**src/rtl/s4ga_cfg_seq_if.sv**
```systemverilog
// Host-side bundle for the s4ga configuration sequencer: the config write
// port, the run controls, and the segment stream / status returned to the host.
interface s4ga_cfg_seq_if #(
   parameter int N      = 16,
   parameter int K      = 4,
   parameter int SI_W   = 4,
   parameter int FCNT_W = 16
) ();
   localparam int IDX_W     = $clog2(N);
   localparam int IDX_SEGS  = (IDX_W + SI_W - 1) / SI_W;
   localparam int MASK_SEGS = ((2 ** K) + SI_W - 1) / SI_W;
   localparam int CFG_SEGS  = K * IDX_SEGS + MASK_SEGS;
   localparam int CFG_W     = CFG_SEGS * SI_W;

   logic              wr_en;
   logic [IDX_W-1:0]  wr_addr;
   logic [CFG_W-1:0]  wr_data;
   logic              start;
   logic [FCNT_W-1:0] run_frames;
   logic              stop;
   logic [SI_W-1:0]   si;
   logic              fab_rst;
   logic              busy;
   logic [IDX_W-1:0]  lut_n;
   logic              frame_done;
   logic [FCNT_W-1:0] frame_cnt;

   // Host / test logic side.
   modport master (
      output wr_en, wr_addr, wr_data, start, run_frames, stop,
      input  si, fab_rst, busy, lut_n, frame_done, frame_cnt
   );

   // Sequencer side.
   modport slave (
      input  wr_en, wr_addr, wr_data, start, run_frames, stop,
      output si, fab_rst, busy, lut_n, frame_done, frame_cnt
   );
endinterface

```
**src/rtl/s4ga_cfg_seq.sv**
```systemverilog
// s4ga configuration sequencer: holds one packed config entry per LUT and
// replays them as a seamless SI_W-bit segment stream into the fabric, owning
// fabric reset, run start/stop and frame counting. Every output is registered.
module s4ga_cfg_seq #(
   parameter int N      = 16,
   parameter int K      = 4,
   parameter int SI_W   = 4,
   parameter int FCNT_W = 16
) (
   input  logic             clk,
   input  logic             rst,
   s4ga_cfg_seq_if.slave    bus
);
   localparam int IDX_W     = $clog2(N);
   localparam int IDX_SEGS  = (IDX_W + SI_W - 1) / SI_W;
   localparam int MASK_SEGS = ((2 ** K) + SI_W - 1) / SI_W;
   localparam int CFG_SEGS  = K * IDX_SEGS + MASK_SEGS;
   localparam int CFG_W     = CFG_SEGS * SI_W;
   localparam int SEG_W     = (CFG_SEGS > 1) ? $clog2(CFG_SEGS) : 1;

   localparam logic [SEG_W-1:0]  SEG_LAST = SEG_W'(CFG_SEGS - 1);
   localparam logic [IDX_W-1:0]  LUT_LAST = IDX_W'(N - 1);
   localparam logic [FCNT_W-1:0] CNT_MAX  = {FCNT_W{1'b1}};

   typedef enum logic [0:0] {
      ST_IDLE = 1'b0,
      ST_RUN  = 1'b1
   } state_t;

   // Config store (deliberately not reset) and sequencing state.
   logic [CFG_W-1:0]  mem_r [N];
   state_t            state_r,      state_s;
   logic [SEG_W-1:0]  seg_r,        seg_s;
   logic [CFG_W-1:0]  shreg_r,      shreg_s;
   logic [FCNT_W-1:0] run_frames_r, run_frames_s;
   logic              stop_pend_r,  stop_pend_s;
   logic [SI_W-1:0]   si_r,         si_s;
   logic              fab_rst_r,    fab_rst_s;
   logic              busy_r,       busy_s;
   logic [IDX_W-1:0]  lut_r,        lut_s;
   logic              frame_done_r, frame_done_s;
   logic [FCNT_W-1:0] frame_cnt_r,  frame_cnt_s;
   logic [IDX_W-1:0]  lut_inc_s;
   logic              stop_req_s;
   logic              limit_hit_s;

   // Host writes land in the store in any state, even while rst is asserted.
   always_ff @(posedge clk) begin
      if (bus.wr_en) begin
         mem_r[bus.wr_addr] <= bus.wr_data;
      end
   end

   // Next-state and next-output logic; the snapshot reads the store before a
   // same-edge write lands, so a write racing its snapshot shows up next frame.
   always_comb begin
      state_s      = state_r;
      seg_s        = seg_r;
      shreg_s      = shreg_r;
      run_frames_s = run_frames_r;
      stop_pend_s  = stop_pend_r;
      si_s         = si_r;
      fab_rst_s    = fab_rst_r;
      busy_s       = busy_r;
      lut_s        = lut_r;
      frame_done_s = 1'b0;
      frame_cnt_s  = frame_cnt_r;
      lut_inc_s    = (lut_r == LUT_LAST) ? {IDX_W{1'b0}} : lut_r + IDX_W'(1);
      stop_req_s   = stop_pend_r | bus.stop;
      limit_hit_s  = (run_frames_r != {FCNT_W{1'b0}}) && (frame_cnt_r == run_frames_r);

      case (state_r)
         ST_IDLE: begin
            fab_rst_s   = 1'b1;
            si_s        = {SI_W{1'b0}};
            busy_s      = 1'b0;
            lut_s       = {IDX_W{1'b0}};
            seg_s       = {SEG_W{1'b0}};
            stop_pend_s = 1'b0;
            if (bus.start) begin
               state_s      = ST_RUN;
               run_frames_s = bus.run_frames;
               frame_cnt_s  = {FCNT_W{1'b0}};
               shreg_s      = mem_r[0] << SI_W;
               si_s         = mem_r[0][CFG_W-1 -: SI_W];
               fab_rst_s    = 1'b0;
               busy_s       = 1'b1;
            end else begin
               state_s = ST_IDLE;
            end
         end
         ST_RUN: begin
            if (seg_r != SEG_LAST) begin
               // Mid-entry: shift the next segment out of the snapshot.
               seg_s       = seg_r + SEG_W'(1);
               si_s        = shreg_r[CFG_W-1 -: SI_W];
               shreg_s     = shreg_r << SI_W;
               stop_pend_s = stop_req_s;
               if ((seg_s == SEG_LAST) && (lut_r == LUT_LAST)) begin
                  frame_done_s = 1'b1;
                  frame_cnt_s  = (frame_cnt_r == CNT_MAX) ? frame_cnt_r
                                                          : frame_cnt_r + FCNT_W'(1);
               end else begin
                  frame_done_s = 1'b0;
               end
            end else if ((lut_r == LUT_LAST) && (stop_req_s || limit_hit_s)) begin
               // Frame boundary with a stop pending or the frame budget spent.
               state_s     = ST_IDLE;
               fab_rst_s   = 1'b1;
               si_s        = {SI_W{1'b0}};
               busy_s      = 1'b0;
               lut_s       = {IDX_W{1'b0}};
               seg_s       = {SEG_W{1'b0}};
               stop_pend_s = 1'b0;
            end else begin
               // Entry boundary: snapshot the next LUT with no bubble.
               seg_s       = {SEG_W{1'b0}};
               lut_s       = lut_inc_s;
               shreg_s     = mem_r[lut_inc_s] << SI_W;
               si_s        = mem_r[lut_inc_s][CFG_W-1 -: SI_W];
               stop_pend_s = stop_req_s;
            end
         end
         default: begin
            state_s     = ST_IDLE;
            fab_rst_s   = 1'b1;
            si_s        = {SI_W{1'b0}};
            busy_s      = 1'b0;
            lut_s       = {IDX_W{1'b0}};
            seg_s       = {SEG_W{1'b0}};
            stop_pend_s = 1'b0;
         end
      endcase
   end

   // State and output registers; rst abandons any partial frame.
   always_ff @(posedge clk) begin
      if (rst) begin
         state_r      <= ST_IDLE;
         seg_r        <= {SEG_W{1'b0}};
         shreg_r      <= {CFG_W{1'b0}};
         run_frames_r <= {FCNT_W{1'b0}};
         stop_pend_r  <= 1'b0;
         si_r         <= {SI_W{1'b0}};
         fab_rst_r    <= 1'b1;
         busy_r       <= 1'b0;
         lut_r        <= {IDX_W{1'b0}};
         frame_done_r <= 1'b0;
         frame_cnt_r  <= {FCNT_W{1'b0}};
      end else begin
         state_r      <= state_s;
         seg_r        <= seg_s;
         shreg_r      <= shreg_s;
         run_frames_r <= run_frames_s;
         stop_pend_r  <= stop_pend_s;
         si_r         <= si_s;
         fab_rst_r    <= fab_rst_s;
         busy_r       <= busy_s;
         lut_r        <= lut_s;
         frame_done_r <= frame_done_s;
         frame_cnt_r  <= frame_cnt_s;
      end
   end

   assign bus.si         = si_r;
   assign bus.fab_rst    = fab_rst_r;
   assign bus.busy       = busy_r;
   assign bus.lut_n      = lut_r;
   assign bus.frame_done = frame_done_r;
   assign bus.frame_cnt  = frame_cnt_r;
endmodule

```
**src/flat_wrapper.sv**
```systemverilog
// flat-port wrapper written by rule: the top's interface ports become plain ports
module s4ga_cfg_seq_flat 
#(
   parameter int N      = 16,
   parameter int K      = 4,
   parameter int SI_W   = 4,
   parameter int FCNT_W = 16
)
  (clk, rst, bus_wr_en, bus_wr_addr, bus_wr_data, bus_start, bus_run_frames, bus_stop, bus_si, bus_fab_rst, bus_busy, bus_lut_n, bus_frame_done, bus_frame_cnt);
  s4ga_cfg_seq_if #(.N(N), .K(K), .SI_W(SI_W), .FCNT_W(FCNT_W)) bus_i ();
  input  logic clk;
  input  logic rst;
  input wire logic [$bits(bus_i.wr_en)-1:0] bus_wr_en;
  input wire logic [$bits(bus_i.wr_addr)-1:0] bus_wr_addr;
  input wire logic [$bits(bus_i.wr_data)-1:0] bus_wr_data;
  input wire logic [$bits(bus_i.start)-1:0] bus_start;
  input wire logic [$bits(bus_i.run_frames)-1:0] bus_run_frames;
  input wire logic [$bits(bus_i.stop)-1:0] bus_stop;
  output wire logic [$bits(bus_i.si)-1:0] bus_si;
  output wire logic [$bits(bus_i.fab_rst)-1:0] bus_fab_rst;
  output wire logic [$bits(bus_i.busy)-1:0] bus_busy;
  output wire logic [$bits(bus_i.lut_n)-1:0] bus_lut_n;
  output wire logic [$bits(bus_i.frame_done)-1:0] bus_frame_done;
  output wire logic [$bits(bus_i.frame_cnt)-1:0] bus_frame_cnt;
  assign bus_i.wr_en = bus_wr_en;
  assign bus_i.wr_addr = bus_wr_addr;
  assign bus_i.wr_data = bus_wr_data;
  assign bus_i.start = bus_start;
  assign bus_i.run_frames = bus_run_frames;
  assign bus_i.stop = bus_stop;
  assign bus_si = bus_i.si;
  assign bus_fab_rst = bus_i.fab_rst;
  assign bus_busy = bus_i.busy;
  assign bus_lut_n = bus_i.lut_n;
  assign bus_frame_done = bus_i.frame_done;
  assign bus_frame_cnt = bus_i.frame_cnt;
  s4ga_cfg_seq #(.N(N), .K(K), .SI_W(SI_W), .FCNT_W(FCNT_W)) u_core (.clk(clk), .rst(rst), .bus(bus_i));
endmodule
```
**config.mk**
```make
export PLATFORM = ihp-sg13g2
export DESIGN_NAME = s4ga_cfg_seq_flat
export DESIGN_NICKNAME = d
export VERILOG_FILES = /design/src/rtl/s4ga_cfg_seq_if.sv /design/src/rtl/s4ga_cfg_seq.sv /design/src/flat_wrapper.sv
export SDC_FILE = /design/constraint.sdc
export NUM_CORES = 1
export LEC_CHECK = 0
export BUFFER_PORTS_ARGS = -buffer_cell sg13g2_buf_2
export CORE_ASPECT_RATIO = 1.4
export CORE_MARGIN = 20
export CORE_UTILIZATION = 40
export DETAILED_ROUTE_END_ITERATION = 8
export PLACE_DENSITY = 0.66
export SETUP_SLACK_MARGIN = 0.3
export SYNTH_ARGS = -nofsm -noshare
export SYNTH_HDL_FRONTEND = slang
export SYNTH_SLANG_ARGS = --single-unit
```
**constraint.sdc**
```tcl
create_clock -name clk -period 1.9 [get_ports clk]
set_clock_uncertainty 0.1 [all_clocks]
set_input_delay 0.285 -clock clk [delete_from_list [all_inputs] [get_ports clk]]
set_output_delay 0.285 -clock clk [all_outputs]
set_load 0.05 [all_outputs]
```
==> results of run 1 <==
==> cells by family (layout without fill, tap and decap cells) <==
kind of cell,after synthesis,after routing
mux,647,647
flops,588,588
buf+inv,323,633
simple gates,312,312
compound gates,289,289
xor+xnor,28,28
other cells,1,588
==> power by group through the flow <==
stage	logic [W]	registers, W	clock network [W]
finish	0.00315	0.0210	0.0111
global route	0.00343	0.0212	0.0116
CTS	0.00312	0.0210	0.0112
detailed placement	0.00304	0.0211	0
global placement	0.00297	0.0210	0
floorplan	0.00242	0.0207	0
==> routing by layer <==
| layer | vias up | share of wire (%) | wire, um |
|---|---|---|---|
| Metal1 | 9626 | - | - |
| Metal2 | 9118 | 54 | 58600 |
| Metal3 | 397 | 43 | 46100 |
| Metal4 | 3 | 2.7 | 2910 |
| Metal5 | - | 0.015 | 16 |
==> worst max path at each step <==
stage	to	cells past startpoint
floorplan	u_core.shreg_r[12]	10
global placement	u_core.shreg_r[6]	8
detailed placement	u_core.shreg_r[12]	8
CTS	u_core.shreg_r[16]	8
global route	u_core.shreg_r[10]	10
finish	u_core.shreg_r[12]	9
==> worst register-to-register path, stage by stage, from the launching register on <==
cell,delay (ns)
dfrbpq_2,0.22
xor2_1,0.13
nor4_2,0.17
nand3_1,0.12
buf_4,0.11
o21ai_1,0.16
nand2_2,0.09
buf_8,0.12
buf_16,0.09
a221oi_1,0.15
==> sequential cells by signal (all words and copies together) (netlist names), 3 cells and up <==
signal	flops
u_core.bus.frame_cnt	16
u_core.bus.lut_n	4
u_core.bus.si	4
u_core.mem_r	512
u_core.run_frames_r	16
u_core.seg_r	3
u_core.shreg_r	28
==> final cells by class <==
| class | instances | area, um2 | area share, % |
|---|---|---|---|
| clock inverters | 1 | 10.9 | 0.0173 |
| flip-flops and latches | 588 | 28800 | 45.9 |
| tie cells | 588 | 4270 | 6.79 |
| clock buffers | 97 | 4400 | 7.00 |
| repair buffers | 475 | 5140 | 8.18 |
| multi-input cells | 1276 | 19800 | 31.6 |
| inverters | 60 | 343 | 0.546 |
==> per-stage QoR <==
stage               cells  setup WS [ns]  hold slack (ns)
finish               3085          0.291           0.0476
global route         3085          0.184          0.00164
global placement     2932         0.0981            0.196
detailed placement   2932          0.111            0.197
CTS                  3061          0.258          0.00161
floorplan            2775          0.301            0.179
==> timing repair <==
item,in CTS,in global routing
gates resized for setup,57,79
setup buffers,11,23
hold endpoints to repair,25,1
endpoints found under the setup margin,38,50
pin swaps,14,49
hold buffers,20,1
==> cell usage in the layout (no fill, tap or decap), drive strengths merged <==
master	instances
or2	3
tiehi	588
dfrbpq	588
mux4	89
mux2	558
nand4	9
xnor2	15
nand3	12
a21o	5
and3	3
and2	8
nand2b	58
o21ai	109
inv	61
or4	1
nor2	81
nor3	22
a21oi	73
xor2	13
and4	1
nor4	10
a22oi	31
a221oi	71
buf	551
dlygate4sd3	21
or3	1
nand2	75
nor2b	5
nand3b	23
==> reports/results.tsv, run 1 <==
metric	value	unit
Core Box Area	127000	um2
initial antenna violation count	0	
internal power	0.0294	W
htree depth	4	
DR iter-0 viols	918	
IO Pins	84	
DP Wirelength	81600	um
synth cell count leaders	dfrbpq_1 (588), mux2_1 (558), buf_1 (163), o21ai_1 (109), mux4_1 (89)	
cells after synthesis	2188	
largest net degree at the start of global routing	17	
CP Class	flop to flop	
startpoint types	flop	
Total Routing Usage GR	8.67	%
Metal3 usage	13.4	%
Longest Clk Path Bufs	3	
unrepaired setup endpoints after global routing	true	
CTS buffer count	91	
CP endpoint kind	flop	
routing usage on Metal4	0.177	%
vias in the first global route	20000	
min-delay src	bus_run_frames[7]	
Hold Crit Class	primary input to flop	
max-fanout violation count	1	
GPL Wtd Cong	0.498	
wire per inst	34.9	um
CP required	1.97	ns
hold path depth	3	
mux cell area share after synthesis	26.4	%
crit path max fanout	7	
Sw Ratio	16.6	%
sequential fraction of the synthesis area	56.2	%
dominant cells by area after synthesis	dfrbpq_1 (56%), mux2_1 (20%), mux4_1 (6.6%)	
Metal2 GRT Util	21.9	%
XOR/XNOR Fraction of Synth Area	0.793	%
Hold Path End	u_core.run_frames_r[7]	
CP max-delay cell	dfrbpq_2	
count leader, synth	dfrbpq_1	
TritonCTS clock tree	done	
Final nets	3137	
Reg-to-Reg End	u_core.shreg_r[12]	
Tot Pwr	0.0353	W
Yosys top cell by area	dfrbpq_1	
Site Rows	111	
complex-gate fraction of the synthesized area	6.01	%
clock sinks	588	
post-layout min period	1.61	ns
max_slew headroom	88.4	%
router iterations before antenna repair	5	
Vias/cell	6.21	
die width	343	um
Comb pwr share	8.9	%
CTS root buffer	buf_16	
vias	19100	
CP max stage delay	0.22	ns
pwr dens	562	nW/um2
Max-cap violations	0	
max-slew violations	0	
busiest layer in global routing	Metal2	
dpl cell area	57000	um2
final number of hold-violating endpoints	0	
Worst Reg-to-Reg Cells	9	
# setup viols final	0	
largest family of logic cells by synthesized area	multiplexers	
LEAKAGE	4450	nW
synth unique cells	36	
Total Wirelength	108000	um
n_diodes	0	
IO buf count	83	
outcome	finished, violations left	
Cell Area, Synth	51300	um2
clock power share	31.6	%
CP Launch Point	u_core.bus.frame_cnt[11]	
simple-gate area share of the yosys netlist	5.31	%
failing checks	max-fanout violations	
tap cells	0	
CP top delay family	simple AND/OR/NAND/NOR gates	
worst slew pin tran	0.292	ns
DRC viols	0	
Mapped Avg Cell Area	23.4	um2
post-route ant nets	0	
Critical Path AT	1.68	ns
Initial Utilization	40.5	%
P_sw	0.00587	W
Max Fclk	0.622	GHz
Area Growth Syn to Fin	22.6	%
first-pass GRT wire length	158000	um
Bufs and invs on worst path	3	
grt total ovfl	0	
#FFs+latches synth	588	
DIE AREA	159000	um2
reg-to-reg slack, setup	0.29	ns
share of layout cells above drive strength 1	12.8	%
Skew-Pair Late Insertion Delay	0.34	ns
worst vdd ir	11.1	mV
Critical R2R Launch	u_core.bus.frame_cnt[11]	
Ys Warns	1	
Util after Layout	49.6	%
Final Cell Area	62800	um2
top-area cell type share of the netlist area	56.2	%
die height	464	um
cells along the critical path	xor2_1 -> nor4_2 -> nand3_1 -> buf_4 -> o21ai_1 -> nand2_2 -> buf_8 -> buf_16 -> a221oi_1	
setup TNS	0	ns
fill count	6772	
Main synth FF type	dfrbpq_1	
fin crit share	84.7	%
Clock Pin Slew Worst Setup and Hold Paths	0.02	ns
Seq pwr share	59.5	%
No activity file was read; power rests on OpenSTA's default activity.
==> inputs of run 2 (changes only) <==
Clock period 1.9 ns to 1.65 ns, I/O delays scaled along.
==> reports/results.tsv, run 2 (synthesis gave the netlist of run 1 again) <==
metric	value	unit
outcome	finished, violations left	
failing checks	max-fanout violations	
die width	343	um
clock sinks	588	
max FFs per register	512	
Total Wirelength	113000	um
max-fanout violation count	1	
fin crit share	97.8	%
LEAKAGE	4390	nW
Site Rows	111	
first-pass GRT wire length	165000	um
Critical Path AT	1.70	ns
DR iter-0 viols	1184	
Area Growth Syn to Fin	25.7	%
Worst Reg-to-Reg Cells	10	
router iterations before antenna repair	5	
wire per inst	35.7	um
# setup viols final	0	
GPL Wtd Cong	0.495	
CTS root buffer	buf_16	
Skew-Pair Late Insertion Delay	0.33	ns
htree depth	4	
Largest regs	u_core.mem_r (512), u_core.shreg_r (28)	
vias in the first global route	20500	
initial antenna violation count	0	
DIE AREA	159000	um2
setup TNS	0	ns
max_slew headroom	88.2	%
die height	464	um
startpoint types	flop	
Reg-to-Reg End	u_core.shreg_r[4]	
CP required	1.73	ns
post-route ant nets	0	
CTS buffer count	91	
DRC viols	0	
reg-to-reg slack, setup	0.04	ns
tap cells	0	
fill count	6713	
Initial Utilization	40.5	%
Hold Path End	u_core.mem_r[9][7]	
hold path depth	2	
Top reg by flops	u_core.mem_r	
Core Box Area	127000	um2
IO buf count	83	
Util after Layout	50.9	%
Tot Pwr	0.0408	W
CP endpoint kind	flop	
most frequent cells in the layout	tiehi (588), dfrbpq_1 (558), mux2_1 (555)	
DP Wirelength	82600	um
max-slew violations	0	
post-layout min period	1.61	ns
final number of hold-violating endpoints	0	
Longest Clk Path Bufs	3	
largest net degree at the start of global routing	17	
pre-CTS WS	-0.0429	ns
Max-cap violations	0	
min-delay src	bus_wr_data[7]	
crit path max fanout	8	
Hold Crit Class	primary input to flop	
area of the multi-input gates	19900	um2
share of layout cells above drive strength 1	15.2	%
Worst Setup Slack, final	0.0364	ns
Clock Pin Slew Worst Setup and Hold Paths	0.03	ns
Vias/cell	6.25	
FF/Latch Area	28900	um2
worst slew pin tran	0.295	ns
Total Routing Usage GR	9.07	%
TritonCTS clock tree	done	
unrepaired setup endpoints after global routing	true	
grt total ovfl	0	
Max Fclk	0.620	GHz
pwr dens	633	nW/um2
worst vdd ir	23.4	mV
CP Class	flop to flop	
IO Pins	84	
Critical R2R Launch	u_core.run_frames_r[11]	
vias	19700	
Final nets	3203	
commonest non-fill, non-tap cell in the layout	tiehi	
n_diodes	0	
## run 2: changes by cell type in the layout (fill, tap and decap cells not counted), moves of 12 or more
cell | previous run | this run
dlygate4sd3_1 | 21 | 37
buf_8 | 48 | 88
dfrbpq_2 | 18 | 30
dfrbpq_1 | 570 | 558
buf_4 | 30 | 46
## run 2: metrics by stage
step	cells	hold slack, ns	instance area, um2
finish	3151	0.0534	64400
detailed placement	2946	0.187	57900
CTS	3128	0.00408	64000
global placement	2946	0.180	57900
global route	3151	0.00689	64400
floorplan	2775	0.179	55900
## run 2: what timing repair did
action | in CTS | in global routing
setup buffers | 47 | 23
hold buffers | 37 | 0
pin swaps | 38 | 37
setup endpoints to repair | 61 | 74
hold endpoints to repair | 58 | 0
gates resized for setup | 128 | 46
## run 2: cell type report
class	count	share of cell area, %
clock inverters	1	0.0169
repair buffers	541	10.3
multi-input cells	1276	31.0
clock buffers	97	6.83
inverters	60	0.512
tie cells	588	6.62
flip-flops and latches	588	44.8
## run 2: worst max path at each step
stage,to,start,slack [ns]
floorplan,u_core.bus.frame_cnt[14],u_core.bus.lut_n[1],0.1
global route,u_core.shreg_r[28],u_core.run_frames_r[11],-0.08
finish,u_core.shreg_r[4],u_core.run_frames_r[11],0.04
detailed placement,u_core.bus.si[3],u_core.bus.lut_n[0],-0.04
CTS,u_core.shreg_r[15],u_core.bus.frame_cnt[11],0.09
global placement,u_core.bus.busy,u_core.bus.frame_cnt[1],-0.02
## run 2: power breakdown
group	switching, W	internal, W
sequential	0.00106	0.0231
clock	0.00438	0.00854
combinational	0.00144	0.00230
total	0.00688	0.0339
## run 2: worst max-delay path, cell delays in order, from the launching register on
cell and delay, ns:
dfrbpq_2 0.20, xor2_1 0.11, nor4_2 0.21, nand3_1 0.13, buf_4 0.11, o21ai_1 0.09
buf_2 0.12, nand2_2 0.06, buf_8 0.11, buf_8 0.09, a221oi_1 0.14
## run 2: layer usage
| layer | part of all wire (%) | up-vias | wire length (um) | global-route usage, % |
|---|---|---|---|---|
| Metal3 | 41 | 541 | 46600 | 13.5 |
| Metal5 | 0.0036 | - | 4 | 0 |
| Metal1 | - | 9765 | - | - |
| Metal2 | 55 | 9381 | 61600 | 23.5 |
| Metal4 | 3.8 | 2 | 4310 | 0.321 |
==> inputs of run 3 (changes only) <==
Settings changed: CORE_UTILIZATION 40 to 35, GPL_ROUTABILITY_DRIVEN from default to 0, PLACE_DENSITY 0.66 to 0.6.
==> reports/results.tsv, run 3 (synthesis gave the netlist of run 1 again) <==
metric	value	unit
CTS buffer count	91	
Crit path top cell by count	a21oi_2	
# setup viols final	0	
Site Rows	119	
Critical R2R Launch	u_core.bus.lut_n[2]	
DRC viols	0	
post-route ant nets	0	
CP endpoint kind	flop	
DR iter-0 viols	944	
post-layout min period	1.64	ns
worst vdd ir	10.1	mV
Largest regs	u_core.mem_r (512), u_core.shreg_r (28)	
Initial Utilization	35.3	%
LEAKAGE	5530	nW
die width	363	um
Worst Reg-to-Reg Cells	10	
max-slew violations	0	
htree depth	4	
max-fanout violation count	1	
pwr dens	629	nW/um2
router iterations before antenna repair	5	
Longest Clk Path Bufs	3	
startpoint types	flop	
Vias/cell	6.11	
Max Fclk	0.608	GHz
Clock Pin Slew Worst Setup and Hold Paths	0.02	ns
Tot Pwr	0.0408	W
Area Growth Syn to Fin	26.5	%
hold path depth	2	
Cell Count, Final, Fillers Out	3158	
max FFs per register	512	
largest net degree at the start of global routing	17	
CTS root buffer	buf_16	
Hold WS	0.0582	ns
die height	493	um
cells along the critical path	nand4_1 -> buf_2 -> or3_1 -> buf_2 -> a21oi_2 -> buf_8 -> buf_8 -> a21oi_2 -> o21ai_1 -> a21oi_2	
share of layout cells above drive strength 1	15.7	%
first-pass GRT wire length	165000	um
unrepaired setup endpoints after global routing	true	
Max-cap violations	0	
Util after Layout	44.6	%
commonest non-fill, non-tap cell in the layout	tiehi	
Core Box Area	145000	um2
CP max-delay cell	dfrbpq_2	
Reg-to-Reg End	u_core.bus.frame_cnt[7]	
Final nets	3210	
grt total ovfl	0	
min-delay src	bus_wr_data[11]	
failing checks	max-fanout violations	
most frequent cells in the layout	tiehi (588), dfrbpq_1 (562), mux2_1 (557)	
IO Pins	84	
CP Class	flop to flop	
Critical Path AT	1.73	ns
Post-Place Cells	2973	
CP required	1.74	ns
Skew-Pair Late Insertion Delay	0.34	ns
Bufs and invs on worst path	4	
initial antenna violation count	0	
vias in the first global route	20400	
TritonCTS clock tree	done	
Total Wirelength	113000	um
IO buf count	83	
DP Wirelength	84700	um
outcome	finished, violations left	
clock sinks	588	
CP top delay family	buffers and inverters	
final number of hold-violating endpoints	0	
Total Routing Usage GR	8.11	%
Hold Crit Class	primary input to flop	
max_slew headroom	85.8	%
n_diodes	0	
fin crit share	99.7	%
crit path max fanout	7	
Hold Path End	u_core.mem_r[9][11]	
reg-to-reg slack, setup	0.005	ns
worst slew pin tran	0.356	ns
CP max stage delay	0.22	ns
DIE AREA	179000	um2
wire per inst	35.7	um
vias	19300	
tap cells	0	
Top reg by flops	u_core.mem_r	
==> run 3: per-layer routing <==
metal	up-vias	routed length [um]	track usage, %
Metal5	-	14	0
Metal1	9776	-	-
Metal3	408	46600	12.1
Metal2	9113	63200	21.1
Metal4	3	2890	0.150
==> run 3: worst register-to-register path: cells and delay by family, from the launching register on <==
| kind | cells | stage delay [ns] |
|---|---|---|
| buffers and inverters | 4 | 0.44 |
| AO/OA/AOI/OAI | 4 | 0.38 |
| AND/OR/NAND/NOR | 2 | 0.37 |
| flip-flops | 1 | 0.22 |
==> run 3: through the flow <==
| stage | area, um2 | setup slack [ns] | setup TNS (ns) |
|---|---|---|---|
| after global placement | 58400 | -0.0867 | -2.58 |
| after detailed placement | 58400 | -0.138 | -3.30 |
| after floorplan | 55900 | 0.0965 | 0 |
| after CTS | 64400 | 0.0162 | 0 |
| final | 64800 | 0.00510 | 0 |
| after global routing | 64800 | -0.0767 | -1.99 |
==> run 3: worst max path at each step <==
| stage | to | start | slack [ns] | depth (start not counted) |
|---|---|---|---|---|
| floorplan | u_core.bus.frame_cnt[14] | u_core.bus.lut_n[1] | 0.1 | 9 |
| global placement | u_core.mem_r[2][4] | bus_wr_addr[0] | -0.09 | 6 |
| detailed placement | u_core.shreg_r[28] | u_core.bus.lut_n[2] | -0.14 | 8 |
| CTS | u_core.shreg_r[28] | u_core.bus.lut_n[1] | 0.02 | 9 |
| global route | u_core.shreg_r[28] | u_core.run_frames_r[3] | -0.08 | 9 |
| finish | u_core.bus.frame_cnt[7] | u_core.bus.lut_n[2] | 0.005 | 10 |
==> run 3: power breakdown <==
| part | internal (W) | switching (W) |
|---|---|---|
| clock | 0.00854 | 0.00434 |
| sequential | 0.0231 | 0.00105 |
| combinational | 0.00233 | 0.00141 |
==> run 3: final cells by class <==
type | instances | area (um2)
repair buffers | 548 | 6960
inverters | 60 | 330
fillers | 8198 | 80500
flip-flops and latches | 588 | 28900
multi-input cells | 1276 | 20000
tie cells | 588 | 4270
clock inverters | 1 | 10.9
clock buffers | 97 | 4400
==> run 3: repair_timing <==
item	CTS	global route
setup endpoints to repair	56	84
resized for setup	112	58
pin swaps	45	36
hold endpoints to repair	66	3
setup buffers	39	10
cloned	0	0
hold buffers	36	2
